The PDK used here is ASAP7 with modified .lib files: the timing, capacitance and power values were changed, while the .lef, .gds and wire RC files are unchanged. All results below are for the modified .lib, and differ from what the original PDK gives.

<file path="src/rtl/cpu_pkg.sv">
// ============================================================================
// Module   : cpu_pkg
// Purpose  : Shared widths and loader FSM state encoding.
//            Optional CHK state exists only with IMEM_LOADER_CHECKSUM_EN.
// Revision : 1.0 - initial release
// ============================================================================
`default_nettype none

package cpu_pkg;

    localparam int INSTR_W = 16;
    localparam int BYTE_W  = 8;
    localparam int ADDR_W  = 16;

    typedef enum logic [2:0] {
        ST_IDLE    = 3'd0,
        ST_LEN_HI  = 3'd1,
        ST_LEN_LO  = 3'd2,
        ST_DATA_HI = 3'd3,
        ST_DATA_LO = 3'd4,
        ST_DONE    = 3'd5,
        ST_ERROR   = 3'd6
`ifdef IMEM_LOADER_CHECKSUM_EN
        , ST_CHK   = 3'd7
`endif
    } loader_state_t;

    // States in which the loader consumes stream bytes.
    function automatic logic is_rx_state(input loader_state_t s);
        logic r;
        r = 1'b0;
        case (s)
            ST_LEN_HI, ST_LEN_LO, ST_DATA_HI, ST_DATA_LO: r = 1'b1;
`ifdef IMEM_LOADER_CHECKSUM_EN
            ST_CHK: r = 1'b1;
`endif
            default: r = 1'b0;
        endcase
        return r;
    endfunction

    function automatic logic is_rest_state(input loader_state_t s);
        return (s == ST_IDLE) || (s == ST_DONE) || (s == ST_ERROR);
    endfunction

endpackage

`default_nettype wire

</file>
<file path="src/rtl/byte_pair_assembler.sv">
// ============================================================================
// Module   : byte_pair_assembler
// Purpose  : Pairs hi/lo stream bytes into a 16-bit word with a one-cycle
//            write strobe; keeps the payload XOR under IMEM_LOADER_CHECKSUM_EN.
// Revision : 1.0 - initial release
// ============================================================================
`default_nettype none

module byte_pair_assembler
    import cpu_pkg::*;
(
    input  logic               clk,
    input  logic               rst_n,
    input  logic               clr,
    input  logic               hi_we,
    input  logic               lo_we,
    input  logic [BYTE_W-1:0]  byte_in,
    output logic               wr_en,
    output logic [INSTR_W-1:0] wr_data
`ifdef IMEM_LOADER_CHECKSUM_EN
    ,
    output logic [BYTE_W-1:0]  csum
`endif
);

    logic [BYTE_W-1:0]  r_hi;
    logic               r_wr_en;
    logic [INSTR_W-1:0] r_wr_data;

    always_ff @(posedge clk or negedge rst_n) begin
        if (!rst_n) begin
            r_hi      <= '0;
            r_wr_en   <= 1'b0;
            r_wr_data <= '0;
        end else begin
            r_wr_en <= lo_we;
            if (clr) begin
                r_hi <= '0;
            end else if (hi_we) begin
                r_hi <= byte_in;
            end
            if (lo_we) begin
                r_wr_data <= {r_hi, byte_in};
            end
        end
    end

    assign wr_en   = r_wr_en;
    assign wr_data = r_wr_data;

`ifdef IMEM_LOADER_CHECKSUM_EN
    logic [BYTE_W-1:0] r_csum;

    // Length bytes never reach this block, so only payload is folded in.
    always_ff @(posedge clk or negedge rst_n) begin
        if (!rst_n) begin
            r_csum <= '0;
        end else if (clr) begin
            r_csum <= '0;
        end else if (hi_we || lo_we) begin
            r_csum <= r_csum ^ byte_in;
        end
    end

    assign csum = r_csum;
`endif

endmodule

`default_nettype wire

</file>
<file path="src/rtl/imem_loader.sv">
// ============================================================================
// Module   : imem_loader
// Purpose  : Loads a length-prefixed big-endian 16-bit program from a byte
//            stream into the instruction store, holding the CPU meanwhile.
//            Optional trailing XOR checksum: IMEM_LOADER_CHECKSUM_EN.
// Revision : 1.0 - initial release
// ============================================================================
`default_nettype none

module imem_loader
    import cpu_pkg::*;
#(
    parameter int MEM_BYTES = 1024,
    parameter int BASE_ADDR = 0
) (
    input  logic               clk,
    input  logic               rst_n,
    input  logic               in_valid,
    input  logic [BYTE_W-1:0]  in_data,
    output logic               in_ready,
    input  logic               start,
    output logic               wr_en,
    output logic [ADDR_W-1:0]  wr_addr,
    output logic [INSTR_W-1:0] wr_data,
    output logic               cpu_hold,
    output logic               done,
    output logic               error,
    output logic [ADDR_W-1:0]  words_loaded
);

    localparam logic [ADDR_W-1:0] c_max_words = ADDR_W'(MEM_BYTES / 2);
    localparam logic [ADDR_W-1:0] c_base      = ADDR_W'(BASE_ADDR);

    loader_state_t      r_state;
    loader_state_t      w_state_nxt;
    logic [BYTE_W-1:0]  r_len_hi;
    logic [ADDR_W-1:0]  r_len;
    logic [ADDR_W-1:0]  r_words_loaded;
    logic [ADDR_W-1:0]  r_wr_addr;

    logic               w_xfer;
    logic               w_start_ok;
    logic               w_hi_we;
    logic               w_lo_we;
    logic               w_last;
    logic [ADDR_W-1:0]  w_len;
`ifdef IMEM_LOADER_CHECKSUM_EN
    logic [BYTE_W-1:0]  w_csum;
`endif

    assign in_ready   = is_rx_state(r_state);
    assign w_xfer     = in_valid && in_ready;
    assign w_start_ok = start && is_rest_state(r_state);
    assign w_hi_we    = w_xfer && (r_state == ST_DATA_HI);
    assign w_lo_we    = w_xfer && (r_state == ST_DATA_LO);
    assign w_len      = {r_len_hi, in_data};
    assign w_last     = (r_words_loaded + 16'd1) == r_len;

    always_comb begin
        w_state_nxt = r_state;
        case (r_state)
            ST_IDLE, ST_DONE, ST_ERROR: begin
                if (w_start_ok) w_state_nxt = ST_LEN_HI;
            end
            ST_LEN_HI: begin
                if (w_xfer) w_state_nxt = ST_LEN_LO;
            end
            ST_LEN_LO: begin
                if (w_xfer) begin
                    if (w_len == '0) begin
`ifdef IMEM_LOADER_CHECKSUM_EN
                        w_state_nxt = ST_CHK;
`else
                        w_state_nxt = ST_DONE;
`endif
                    end else if (w_len > c_max_words) begin
                        w_state_nxt = ST_ERROR;
                    end else begin
                        w_state_nxt = ST_DATA_HI;
                    end
                end
            end
            ST_DATA_HI: begin
                if (w_xfer) w_state_nxt = ST_DATA_LO;
            end
            ST_DATA_LO: begin
                if (w_xfer) begin
`ifdef IMEM_LOADER_CHECKSUM_EN
                    w_state_nxt = w_last ? ST_CHK : ST_DATA_HI;
`else
                    w_state_nxt = w_last ? ST_DONE : ST_DATA_HI;
`endif
                end
            end
`ifdef IMEM_LOADER_CHECKSUM_EN
            ST_CHK: begin
                if (w_xfer) w_state_nxt = (in_data == w_csum) ? ST_DONE : ST_ERROR;
            end
`endif
            default: w_state_nxt = ST_IDLE;
        endcase
    end

    always_ff @(posedge clk or negedge rst_n) begin
        if (!rst_n) begin
            r_state        <= ST_IDLE;
            r_len_hi       <= '0;
            r_len          <= '0;
            r_words_loaded <= '0;
            r_wr_addr      <= c_base;
        end else begin
            r_state <= w_state_nxt;
            if (w_start_ok) begin
                r_words_loaded <= '0;
                r_wr_addr      <= c_base;
            end
            if (w_xfer && (r_state == ST_LEN_HI)) r_len_hi <= in_data;
            if (w_xfer && (r_state == ST_LEN_LO)) r_len    <= w_len;
            // Address uses the pre-increment count so it lines up with wr_en.
            if (w_lo_we) begin
                r_wr_addr      <= c_base + {r_words_loaded[ADDR_W-2:0], 1'b0};
                r_words_loaded <= r_words_loaded + 16'd1;
            end
        end
    end

    byte_pair_assembler u_asm (
        .clk     (clk),
        .rst_n   (rst_n),
        .clr     (w_start_ok),
        .hi_we   (w_hi_we),
        .lo_we   (w_lo_we),
        .byte_in (in_data),
        .wr_en   (wr_en),
        .wr_data (wr_data)
`ifdef IMEM_LOADER_CHECKSUM_EN
        ,
        .csum    (w_csum)
`endif
    );

    assign wr_addr      = r_wr_addr;
    assign words_loaded = r_words_loaded;
    assign done         = (r_state == ST_DONE);
    assign error        = (r_state == ST_ERROR);
    assign cpu_hold     = !is_rest_state(r_state);

endmodule

`default_nettype wire

</file>
<file path="config.mk">
export PLATFORM = asap7
export DESIGN_NAME = imem_loader
export DESIGN_NICKNAME = d
export VERILOG_FILES = /design/src/rtl/cpu_pkg.sv /design/src/rtl/byte_pair_assembler.sv /design/src/rtl/imem_loader.sv
export SDC_FILE = /design/constraint.sdc
export NUM_CORES = 1
export LEC_CHECK = 0
export ABC_CLOCK_PERIOD_IN_PS = 960
export BUFFER_PORTS_ARGS = -buffer_cell BUFx2_ASAP7_75t_R
export CORE_UTILIZATION = 40
export CORNER = WC
export DETAILED_ROUTE_END_ITERATION = 6
export GPL_TIMING_DRIVEN = 0
export HOLD_SLACK_MARGIN = 15.0
export PLACE_DENSITY_LB_ADDON = 0.2
export REMOVE_ABC_BUFFERS = 1
export SLEW_MARGIN = 20
export SYNTH_ARGS = -nofsm -noshare
export SYNTH_HDL_FRONTEND = slang
export SYNTH_HIERARCHICAL = 1
export SYNTH_MINIMUM_KEEP_SIZE = 0
export SYNTH_SLANG_ARGS = --single-unit
export WC_NLDM_LIB_FILES = /design/modified/asap7sc7p5t_AO_RVT_SS_nldm_211120.lib /design/modified/asap7sc7p5t_INVBUF_RVT_SS_nldm_220122.lib /design/modified/asap7sc7p5t_OA_RVT_SS_nldm_211120.lib /design/modified/asap7sc7p5t_SIMPLE_RVT_SS_nldm_211120.lib /design/modified/asap7sc7p5t_SEQ_RVT_SS_nldm_220123.lib
</file>
<file path="constraint.sdc">
# times in ps, capacitances in fF
create_clock -name clk -period 960 [get_ports clk]
set_input_delay 48 -clock clk [delete_from_list [all_inputs] [get_ports clk]]
set_output_delay 48 -clock clk [all_outputs]
set_load 5 [all_outputs]
</file>
<file path="asap7_excerpts/config.mk">
# Some lines of asap7/config.mk
# A value set with ?= is a default, which the design's own settings replace.
export DONT_USE_CELLS          = *x1p*_ASAP7* *xp*_ASAP7*
export DONT_USE_CELLS          += SDF* ICG*
export IO_PLACER_H             ?= M4
export IO_PLACER_V             ?= M5
export PLACE_DENSITY ?= 0.60
export MIN_ROUTING_LAYER       ?= M2
export MIN_CLK_ROUTING_LAYER   ?= M4
export MAX_ROUTING_LAYER       ?= M7
</file>
<file path="asap7_excerpts/tech.lef">
# Some lines of asap7/lef/asap7_tech_1x_201209.lef
LAYER M1
  TYPE ROUTING ;
  DIRECTION VERTICAL ;
  PITCH 0.036 ;
  WIDTH 0.018 ;
END M1
LAYER M2
  TYPE ROUTING ;
  DIRECTION HORIZONTAL ;
  WIDTH 0.018 ;
  PITCH 0.045 0.036 ;
END M2
LAYER M3
  TYPE ROUTING ;
  DIRECTION VERTICAL ;
  PITCH 0.036 ;
  WIDTH 0.018 ;
END M3
LAYER M4
  TYPE ROUTING ;
  DIRECTION HORIZONTAL ;
  PITCH 0.048 ;
  WIDTH 0.024 ;
END M4
LAYER M5
  TYPE ROUTING ;
  DIRECTION VERTICAL ;
  PITCH 0.048 ;
  WIDTH 0.024 ;
END M5
LAYER M6
  TYPE ROUTING ;
  DIRECTION HORIZONTAL ;
  PITCH 0.064 ;
  WIDTH 0.032 ;
END M6
LAYER M7
  TYPE ROUTING ;
  DIRECTION VERTICAL ;
  PITCH 0.064 ;
  WIDTH 0.032 ;
  TYPE ROUTING ;
  DIRECTION VERTICAL ;
END M7
# Some lines of asap7/lef/asap7sc7p5t_28_R_1x_220121a.lef
SITE asap7sc7p5t
  CLASS CORE ;
  SIZE 0.054 BY 0.270 ;
END asap7sc7p5t
</file>
<file path="asap7_excerpts/setRC.tcl">
# Some lines of asap7/setRC.tcl
# Resistance in kohm and capacitance in fF, per um of wire. Final timing uses extracted values instead.
set_layer_rc -layer M2 -resistance 4.62311E-02 -capacitance 1.84542E-01
set_layer_rc -layer M3 -resistance 3.63251E-02 -capacitance 1.53955E-01
set_layer_rc -layer M4 -resistance 2.03083E-02 -capacitance 1.89434E-01
set_layer_rc -layer M5 -resistance 1.93005E-02 -capacitance 1.71593E-01
set_layer_rc -layer M6 -resistance 1.18619E-02 -capacitance 1.76146E-01
set_layer_rc -layer M7 -resistance 1.25311E-02 -capacitance 1.47030E-01
set_wire_rc -signal -resistance 3.23151E-02 -capacitance 1.73323E-01
set_wire_rc -clock -resistance 5.13971E-02 -capacitance 1.44549E-01
</file>
<file path="asap7_excerpts/modified/cells.lib">
/* Modified .lib (not the original ASAP7 values) */
/* Excerpt of the modified library that the flow read. Cells: for some kinds of gate, the type with
   the most total area after synthesis. Some cells of the worst setup path after synthesis are
   included. Delay tables are given for some arcs of that path, cut to the rows and columns near its
   slews and loads. Where several tables fit an arc's edges, the slowest sets its delay; tables that
   set no delay on this path are left out. The other tables are samples, cut to their first index
   points. Units and nominal conditions, the same in each file, are given once. Everything else is
   left out. */
/* /design/modified/asap7sc7p5t_AO_RVT_SS_nldm_211120.lib (modified) */
library (asap7sc7p5t_AO_RVT_SS_nldm_211120) {
  delay_model : table_lookup;
  capacitive_load_unit (1,ff);
  leakage_power_unit : "1pW";
  time_unit : "1ps";
  voltage_unit : "1V";
  nom_voltage : 0.63;
  lu_table_template (delay_template_7x7_x1) {
    variable_1 : input_net_transition;
    variable_2 : total_output_net_capacitance;
  }
  power_lut_template (power_template_7x7_x1) {
    variable_1 : input_transition_time;
    variable_2 : total_output_net_capacitance;
  }
  cell (AO21x1_ASAP7_75t_R) {
    area : 0.08748;
    leakage_power () {
      value : 3063.49;
    }
    pin (Y) {
      direction : output;
      function : "(A1 * A2) + (B)";
      timing () {
        related_pin : "B";
        timing_sense : positive_unate;
        timing_type : combinational;
        when : "(!A1 * A2)";
        cell_rise (delay_template_7x7_x1) {
          index_1 ("10, 20, 40");
          index_2 ("0.72, 1.44");
          values ( \
            "21.2668, 26.1451", \
            "24.7536, 29.6275", \
            "30.37, 35.3132" \
          );
        }
      }
      internal_power () {
        related_pin : "B";
        when : "(!A1 * !A2)";
        rise_power (power_template_7x7_x1) {
          index_1 ("5, 10");
          index_2 ("0.72, 1.44, 2.88");
          values ( \
            "0.0454121, 0.0469018, 0.0480403", \
            "0.0440966, 0.045644, 0.0468901" \
          );
        }
      }
    }
    pin (A1) {
      direction : input;
      capacitance : 0.617407;
    }
    pin (A2) {
      direction : input;
      capacitance : 0.633902;
    }
    pin (B) {
      direction : input;
      capacitance : 0.634969;
    }
  }
}
/* /design/modified/asap7sc7p5t_INVBUF_RVT_SS_nldm_220122.lib (modified) */
library (asap7sc7p5t_INVBUF_RVT_SS_nldm_211120) {
  lu_table_template (delay_template_7x7_x1) {
    variable_1 : input_net_transition;
    variable_2 : total_output_net_capacitance;
  }
  power_lut_template (power_template_7x7_x1) {
    variable_1 : input_transition_time;
    variable_2 : total_output_net_capacitance;
  }
  cell (BUFx2_ASAP7_75t_R) {
    area : 0.0729;
    leakage_power () {
      value : 3262.61;
    }
    pin (Y) {
      direction : output;
      function : "A";
      timing () {
        related_pin : "A";
        timing_sense : positive_unate;
        timing_type : combinational;
        cell_fall (delay_template_7x7_x1) {
          index_1 ("20, 40, 80");
          index_2 ("2.88, 5.76, 11.52");
          values ( \
            "44.3763, 53.6985, 70.8109", \
            "52.6817, 61.9669, 78.9018", \
            "66.1402, 75.7827, 92.988" \
          );
        }
      }
    }
    pin (A) {
      direction : input;
      capacitance : 0.56728;
    }
  }
  cell (INVx1_ASAP7_75t_R) {
    area : 0.04374;
    leakage_power () {
      value : 1725.47;
    }
    pin (Y) {
      direction : output;
      function : "!A";
      timing () {
        related_pin : "A";
        timing_sense : negative_unate;
        timing_type : combinational;
        cell_rise (delay_template_7x7_x1) {
          index_1 ("10, 20, 40");
          index_2 ("2.88, 5.76");
          values ( \
            "29.0309, 49.8337", \
            "33.1266, 53.9048", \
            "41.7036, 62.5419" \
          );
        }
      }
      internal_power () {
        related_pin : "A";
        rise_power (power_template_7x7_x1) {
          index_1 ("5, 10, 20");
          index_2 ("0.72, 1.44, 2.88");
          values ( \
            "0.0997135, 0.101253, 0.102347", \
            "0.0968631, 0.0990572, 0.100347", \
            "0.093597, 0.0951139, 0.0967304" \
          );
        }
      }
    }
    pin (A) {
      direction : input;
      capacitance : 0.792909;
    }
  }
}
/* /design/modified/asap7sc7p5t_OA_RVT_SS_nldm_211120.lib (modified) */
library (asap7sc7p5t_OA_RVT_SS_nldm_211120) {
  lu_table_template (delay_template_7x7_x1) {
    variable_1 : input_net_transition;
    variable_2 : total_output_net_capacitance;
  }
  cell (OA21x2_ASAP7_75t_R) {
    area : 0.10206;
    leakage_power () {
      value : 2870.03;
    }
    pin (Y) {
      direction : output;
      function : "(A1 * B) + (A2 * B)";
    }
    pin (A1) {
      direction : input;
      capacitance : 0.600216;
    }
    pin (A2) {
      direction : input;
      capacitance : 0.635221;
    }
    pin (B) {
      direction : input;
      capacitance : 0.621981;
    }
  }
  cell (OAI22x1_ASAP7_75t_R) {
    area : 0.1458;
    pin (Y) {
      direction : output;
      function : "(!A1 * !A2) + (!B1 * !B2)";
      timing () {
        related_pin : "A2";
        timing_sense : negative_unate;
        timing_type : combinational;
        when : "(!A1 * B1 * !B2)";
        cell_fall (delay_template_7x7_x1) {
          index_1 ("40, 80");
          index_2 ("0.72, 1.44, 2.88");
          values ( \
            "28.284, 33.694, 42.9135", \
            "37.1374, 44.5974, 56.7374" \
          );
        }
      }
    }
    pin (A1) {
      direction : input;
      capacitance : 1.15406;
    }
    pin (A2) {
      direction : input;
      capacitance : 1.316;
    }
    pin (B1) {
      direction : input;
      capacitance : 1.0532;
    }
    pin (B2) {
      direction : input;
      capacitance : 1.21501;
    }
  }
}
/* /design/modified/asap7sc7p5t_SIMPLE_RVT_SS_nldm_211120.lib (modified) */
library (asap7sc7p5t_SIMPLE_RVT_SS_nldm_211120) {
  lu_table_template (delay_template_7x7_x1) {
    variable_1 : input_net_transition;
    variable_2 : total_output_net_capacitance;
  }
  cell (AND2x2_ASAP7_75t_R) {
    area : 0.08748;
    pin (Y) {
      direction : output;
      function : "(A * B)";
      timing () {
        related_pin : "B";
        timing_sense : positive_unate;
        timing_type : combinational;
        cell_rise (delay_template_7x7_x1) {
          index_1 ("40, 80");
          index_2 ("1.44, 2.88");
          values ( \
            "37.5883, 43.006", \
            "46.4339, 52.0115" \
          );
        }
      }
    }
    pin (A) {
      direction : input;
      capacitance : 0.53252;
    }
    pin (B) {
      direction : input;
      capacitance : 0.583562;
    }
  }
  cell (AND3x1_ASAP7_75t_R) {
    area : 0.08748;
    leakage_power () {
      value : 3226.69;
    }
    pin (Y) {
      direction : output;
      function : "(A * B * C)";
    }
    pin (A) {
      direction : input;
      capacitance : 0.652915;
    }
    pin (B) {
      direction : input;
      capacitance : 0.608248;
    }
    pin (C) {
      direction : input;
      capacitance : 0.607308;
    }
  }
  cell (MAJx2_ASAP7_75t_R) {
    area : 0.13122;
    leakage_power () {
      value : 6134.68;
    }
    pin (Y) {
      direction : output;
      function : "(A * B) + (A * C) + (B * C)";
      timing () {
        related_pin : "A";
        timing_sense : positive_unate;
        timing_type : combinational;
        cell_rise (delay_template_7x7_x1) {
          index_1 ("5, 10");
          index_2 ("1.44, 2.88, 5.76");
          values ( \
            "45.0282, 53.3913, 67.8737", \
            "47.1943, 55.5341, 70.0341" \
          );
        }
      }
    }
    pin (A) {
      direction : input;
      capacitance : 0.661497;
    }
    pin (B) {
      direction : input;
      capacitance : 1.24501;
    }
    pin (C) {
      direction : input;
      capacitance : 1.05032;
    }
  }
  cell (NAND2x1_ASAP7_75t_R) {
    area : 0.08748;
    leakage_power () {
      value : 1958.21;
    }
    pin (Y) {
      direction : output;
      function : "(!A) + (!B)";
      timing () {
        related_pin : "B";
        timing_sense : negative_unate;
        timing_type : combinational;
        cell_rise (delay_template_7x7_x1) {
          index_1 ("40, 80");
          index_2 ("2.88, 5.76");
          values ( \
            "44.3214, 65.346", \
            "59.4668, 82.2463" \
          );
        }
      }
    }
    pin (A) {
      direction : input;
      capacitance : 1.06363;
    }
    pin (B) {
      direction : input;
      capacitance : 1.06311;
    }
  }
  cell (NOR2x1_ASAP7_75t_R) {
    area : 0.08748;
    leakage_power () {
      value : 1650.09;
    }
    pin (Y) {
      direction : output;
      function : "(!A * !B)";
      timing () {
        related_pin : "A";
        timing_sense : negative_unate;
        timing_type : combinational;
        cell_rise (delay_template_7x7_x1) {
          index_1 ("5, 10, 20");
          index_2 ("0.72, 1.44");
          values ( \
            "12.2713, 16.3634", \
            "13.7076, 17.83", \
            "16.1939, 20.3472" \
          );
        }
      }
    }
    pin (A) {
      direction : input;
      capacitance : 1.04363;
    }
    pin (B) {
      direction : input;
      capacitance : 1.06078;
    }
  }
  cell (OR3x1_ASAP7_75t_R) {
    area : 0.08748;
    leakage_power () {
      value : 1598.31;
    }
    pin (Y) {
      direction : output;
      function : "(A) + (B) + (C)";
      timing () {
        related_pin : "C";
        timing_sense : positive_unate;
        timing_type : combinational;
        cell_fall (delay_template_7x7_x1) {
          index_1 ("40, 80, 160");
          index_2 ("0.72, 1.44, 2.88");
          values ( \
            "66.4488, 73.7829, 85.7498", \
            "74.2959, 81.917, 94.1749", \
            "85.0608, 93.2053, 106.09" \
          );
        }
      }
    }
    pin (A) {
      direction : input;
      capacitance : 0.752375;
    }
    pin (B) {
      direction : input;
      capacitance : 0.699937;
    }
    pin (C) {
      direction : input;
      capacitance : 0.700651;
    }
  }
  cell (TIEHIx1_ASAP7_75t_R) {
    area : 0.04374;
    leakage_power () {
      value : 1.85077;
    }
    pin (H) {
      direction : output;
      function : "1";
    }
  }
  cell (XNOR2x2_ASAP7_75t_R) {
    area : 0.16038;
    leakage_power () {
      value : 5641.53;
    }
    pin (Y) {
      direction : output;
      function : "(A * B) + (!A * !B)";
      timing () {
        related_pin : "A";
        timing_sense : positive_unate;
        timing_type : combinational;
        when : "B";
        cell_rise (delay_template_7x7_x1) {
          index_1 ("5, 10, 20");
          index_2 ("1.44, 2.88, 5.76");
          values ( \
            "40.6046, 48.0982, 61.0459", \
            "42.2898, 49.786, 62.7349", \
            "45.611, 53.0935, 66.0464" \
          );
        }
      }
    }
    pin (A) {
      direction : input;
      capacitance : 1.19089;
    }
    pin (B) {
      direction : input;
      capacitance : 1.1336;
    }
  }
}
/* /design/modified/asap7sc7p5t_SEQ_RVT_SS_nldm_220123.lib (modified) */
library (asap7sc7p5t_SEQ_RVT_SS_nldm_220123) {
  lu_table_template (delay_template_7x7) {
    variable_1 : input_net_transition;
    variable_2 : total_output_net_capacitance;
  }
  power_lut_template (passive_power_template_7x1) {
    variable_1 : input_transition_time;
  }
  cell (DFFASRHQNx1_ASAP7_75t_R) {
    area : 0.37908;
    leakage_power () {
      value : 7568.3;
    }
    pin (QN) {
      direction : output;
      function : "IQN";
      timing () {
        related_pin : "CLK";
        timing_sense : non_unate;
        timing_type : rising_edge;
        cell_fall (delay_template_7x7) {
          index_1 ("5, 10, 20");
          index_2 ("0.72, 1.44");
          values ( \
            "126.142, 140.826", \
            "129.019, 143.736", \
            "134.83, 149.511" \
          );
        }
      }
    }
    pin (CLK) {
      direction : input;
      capacitance : 0.390584;
      internal_power () {
        when : "(!D * !RESETN * !SETN * !QN)";
        rise_power (passive_power_template_7x1) {
          index_1 ("5, 10, 20");
          values ( \
            "0.11887, 0.11799, 0.116595" \
          );
        }
      }
    }
    pin (D) {
      direction : input;
      capacitance : 0.47503;
    }
    pin (RESETN) {
      direction : input;
      capacitance : 0.633622;
    }
    pin (SETN) {
      direction : input;
      capacitance : 0.923769;
    }
    ff (IQN,IQNN) {
      clear : "!SETN";
      clocked_on : "CLK";
      next_state : "!D";
      preset : "!RESETN";
    }
  }
}
</file>
The following results are with the modified .lib, not the original.
== Use of the excerpt's cells after synthesis ==
Cells by type
  DFFASRHQNx1: number 83, area of all instances 31.464 um^2
  AO21x1: number 50, area of all instances 4.374 um^2
  INVx1: number 70, area of all instances 3.062 um^2
  NAND2x1: number 34, area of all instances 2.974 um^2
  NOR2x1: number 34, area of all instances 2.974 um^2
  OA21x2: number 26, area of all instances 2.654 um^2
  OR3x1: number 22, area of all instances 1.925 um^2
  BUFx2: number 25, area of all instances 1.822 um^2
  XNOR2x2: number 11, area of all instances 1.764 um^2
  AND3x1: number 14, area of all instances 1.225 um^2
  AND2x2: number 8, area of all instances 0.700 um^2
  OAI22x1: number 2, area of all instances 0.292 um^2
  MAJx2: number 1, area of all instances 0.131 um^2
  TIEHIx1: number 2, area of all instances 0.087 um^2
  types not in the excerpt (21): number 105, area of all instances 12.641 um^2
  total: number 487, area of all instances 68.089 um^2

== Slew, load and delay along the worst setup path after synthesis ==
OpenSTA, ideal clock, no wires.
Launch
  kind: register -> register
  launch clock arrival: 0.0 ps
Arc by arc
  DFFASRHQNx1: arc CLK->QN, edges rise->fall, input transition 0.0 ps, fanout 1, output load 0.57 fF, arc delay 120.2 ps
  BUFx2: arc A->Y, edges fall->fall, input transition 51.7 ps, fanout 10, output load 7.31 fF, arc delay 70.6 ps
  NAND2x1: arc B->Y, edges fall->rise, input transition 51.4 ps, fanout 4, output load 3.04 fF, arc delay 49.9 ps
  AND2x2: arc B->Y, edges rise->rise, input transition 66.6 ps, fanout 1, output load 0.63 fF, arc delay 40.4 ps
  AO21x1: arc B->Y, edges rise->rise, input transition 14.2 ps, fanout 1, output load 0.57 fF, arc delay 21.7 ps
  BUFx2: arc A->Y, edges rise->rise, input transition 16.8 ps, fanout 4, output load 8.01 fF, arc delay 60.2 ps
  OAI22x1: arc A2->Y, edges rise->fall, input transition 73.2 ps, fanout 4, output load 2.36 fF, arc delay 50.2 ps
  OR3x1: arc C->Y, edges fall->fall, input transition 55.7 ps, fanout 2, output load 1.36 fF, arc delay 76.1 ps
  INVx1: arc A->Y, edges fall->rise, input transition 34.4 ps, fanout 5, output load 3.34 fF, arc delay 42.6 ps
  BUFx2: arc A->Y, edges rise->rise, input transition 61.1 ps, fanout 10, output load 6.21 fF, arc delay 69.2 ps
  BUFx2: arc A->Y, edges rise->rise, input transition 59.2 ps, fanout 11, output load 7.48 fF, arc delay 73.5 ps
  BUFx6f: arc A->Y, edges rise->rise, input transition 69.5 ps, fanout 5, output load 4.70 fF, arc delay 49.5 ps
  BUFx3: arc A->Y, edges rise->rise, input transition 23.1 ps, fanout 10, output load 8.05 fF, arc delay 51.5 ps
  OA21x2: arc A2->Y, edges rise->rise, input transition 52.0 ps, fanout 1, output load 0.48 fF, arc delay 50.2 ps
At the end point
  data arrival time: 825.8 ps
  data required time: 903.5 ps
  slack: 77.8 ps

The following results are with the modified .lib, not the original.
==> metrics.cfg <==
[sta]
setup_slack_ps = 38.98
finalCritPeriodShare_pct = 95.94
worst_pin_slew_ps = 243.4
finClkSkew_ps = 8.250
setup_viol = 0
grt_setup_unrepaired = no
finalSetupTns_ps = 0
timing.slew.headroom_pct = 23.94
drv_slew = 0
fin_crit_ps = 921.0
max_freq_mhz = 1086
hold_viol = 0

[worst_setup_path]
slowest_stage = DFFASRHQNx1
r2r_slack_ps = 39
required_ps = 1027
cpMostUsedCell = OR5x1
worstPathArrival_ps = 988
path_cells = OR4x1, OR2x6, OR4x2, AO21x1, OR5x1, OR5x1, OAI21x1
cp-startpoint = words_loaded[0]
cp.depth = 7
setup.worst_path.start_class = flip-flop
crit_type = flip-flop to flip-flop
crit_fanout = 10
reg2reg_from = words_loaded[0]
rr_endpoint = r_state[2]
cp-end-kind = flip-flop
endpoint = r_state[2]
cp_num_buf_inv = 0
slowest_delay_ps = 205
r2r_cells = 7
crit_family = simple AND/OR/NAND/NOR gates

[yosys]
yosys-top-cells-count = DFFASRHQNx1, INVx1, AO21x1
netlist_instances = 487
ys_ff_latch = 83
yosysMostFrequentCell = DFFASRHQNx1
synth.area.top_cells = DFFASRHQNx1, AO21x1, INVx1
synth-main-ff-cell = DFFASRHQNx1
synth.top_cell.area_share_pct = 46.21
synth_area_um2 = 68.09
seq_area_frac_synth_pct = 46.21
yosysWarnings = 33
synthArstFlopShare_pct = 100.0
yosys.area.top_type = DFFASRHQNx1
syn_avg_cell_area_um2 = 0.1398
synth_cell_type_count = 35

[route]
avgViaCountPerCell = 6.374
first_pass_iters = 2
wl_m4_um = 108
num_vias = 4844
wl_per_cell_um = 1.779
drt_iter0_markers = 81
drc = 0
wirelength_m2_um = 561
wl_m3_um = 658
routed_wl_um = 1352
final_antenna_net_count = 0

[clock_tree]
clockRootBuffer = BUFx4
htreeDepth = 3
cts_tree = built
clk-insertion-delay-late_ps = 116
cts_buffers = 9
clock_path_buffers = 2
cts.sinks = 83
clk_pin_slew_worst_paths_ps = 44

[power]
vdd_drop_max_mv = 1.104
powerDensity_nw_per_um2 = 3944
leakagePower_uw = 1.504

[grt]
grt_max_degree = 38
grt_pass1_vias = 4463
grt_first_pass_wirelength_um = 2185
track_usage_pct = 7.421
overflow = 0

[finish]
antenna_cells = 0
stdcell_count = 760
fillers = 871
syn_to_final_growth_pct = 21.73
multi_input_area_um2 = 30.05
nets = 671
drive_gt1_share_pct = 31.17
ff_latch_area_um2 = 31.46
final_util_pct = 49.14

[die]
num_rows = 48
chipWidth_um = 15.05
die_area_um2 = 226.4
num_io_pins = 65
die_y_um = 15.05
core_region_area_um2 = 168.7
initial_core_util_pct = 40.37

[worst_hold_path]
hold_class = input port to flip-flop

[place]
dp_slack_ps = -148.3
io_buffers = 63
dp_cells = 707
place.gp.congestion = 0.5299
hpwl_um = 967.1

[outcome]
status = finished clean

[job]
maxCapViolCount = 0

==> worst min path at each step <==
stage                     slack, ps          end  depth (start not counted)       start
after floorplan                   4     r_len[0]                          0       rst_n
after global placement           95     r_len[7]                          2  in_data[7]
after detailed placement         49  wr_addr[12]                          1       rst_n
after CTS                        16  wr_addr[12]                          4       rst_n
after global routing             20     r_len[7]                          4  in_data[7]
final                            27     r_len[5]                          4  in_data[5]
==> logic make-up after synthesis <==
group           share of synthesized area (%)
xor+xnor                                4.240
other cells                            0.1927
fa+ha+maj                              0.1927
simple gates                            20.41
compound gates                          19.19
flops                                   46.21
buf+inv                                 9.572
==> layer usage <==
layer	part of all wire [%]	global-route usage, %
M2	41	17.08
M3	49	14.55
M4	8.0	3.236
M5	1.7	1.467
M6	0	0
M7	0	0
==> registers in the layout, indices dropped and copies added, names as in the netlist <==
name           flops
r_state            3
u_asm/wr_data     16
u_asm/wr_en        1
words_loaded      16
r_len_hi           8
r_len             16
wr_addr           15
u_asm/r_hi         8
==> metrics by stage <==
step / total power [µW] / hold slack, ps / area [µm²]
after floorplan: 230.7 / 3.651 / 68.18
after global placement: 263.5 / 94.90 / 75.57
after detailed placement: 271.6 / 48.56 / 78.31
after CTS: 326.6 / 15.57 / 82.29
after global routing: 341.8 / 20.03 / 82.89
final: 326.9 / 26.55 / 82.89
==> timing repair <==
item                                    in CTS  in global routing
hold buffers                                20                  1
setup buffers                                8                  8
gates cloned                                 1                  0
endpoints found under the setup margin      50                 14
resized for setup                            1                  2
endpoints found under the hold margin      115                  2
pin swaps                                    2                  3
==> tightest hold or removal path, delay by kind of cell <==
kind | cells | cell delay [ps]
buffers and inverters | 3 | 106
AOI/OAI and AO/OA | 1 | 35
==> cell type report <==
cell class	count	area share (%)
sequential	83	37.96
multi-input combinational	294	36.25
timing repair buffer	117	12.10
tie	84	4.433
inverter	70	3.764
tap	96	3.377
clock buffer	13	1.953
clock inverter	3	0.1583
==> layout by cell type, fill, tap and decap left out, types with 2 or more instances in the layout <==
cell type and count:
XNOR2x2 11, NAND2x1 34, OAI21x1 19, TIEHIx1 83, AND3x1 14, OA21x2 26
BUFx2 97, OA211x2 3, NOR2x1 33, OA22x2 2, AO32x1 3, OR3x1 22
INVx1 72, OR2x4 6, AO21x1 49, BUFx12f 5, BUFx4f 4, OR4x1 9
OR5x1 6, BUFx3 7, OAI22x1 2, DFFASRHQNx1 83, BUFx6f 5, AO22x1 2
XOR2x2 7, AND2x2 8, OR2x2 7, BUFx4 10, AOI21x1 12, AND4x1 7
AO221x1 5
==> power by group <==
group	switching [µW]	leakage, µW	internal (µW)
logic	110	1.11	76.2
registers	29.1	0.337	61.2
clock network	25.7	0.0528	22.6
(Power assumes the default switching activity.)
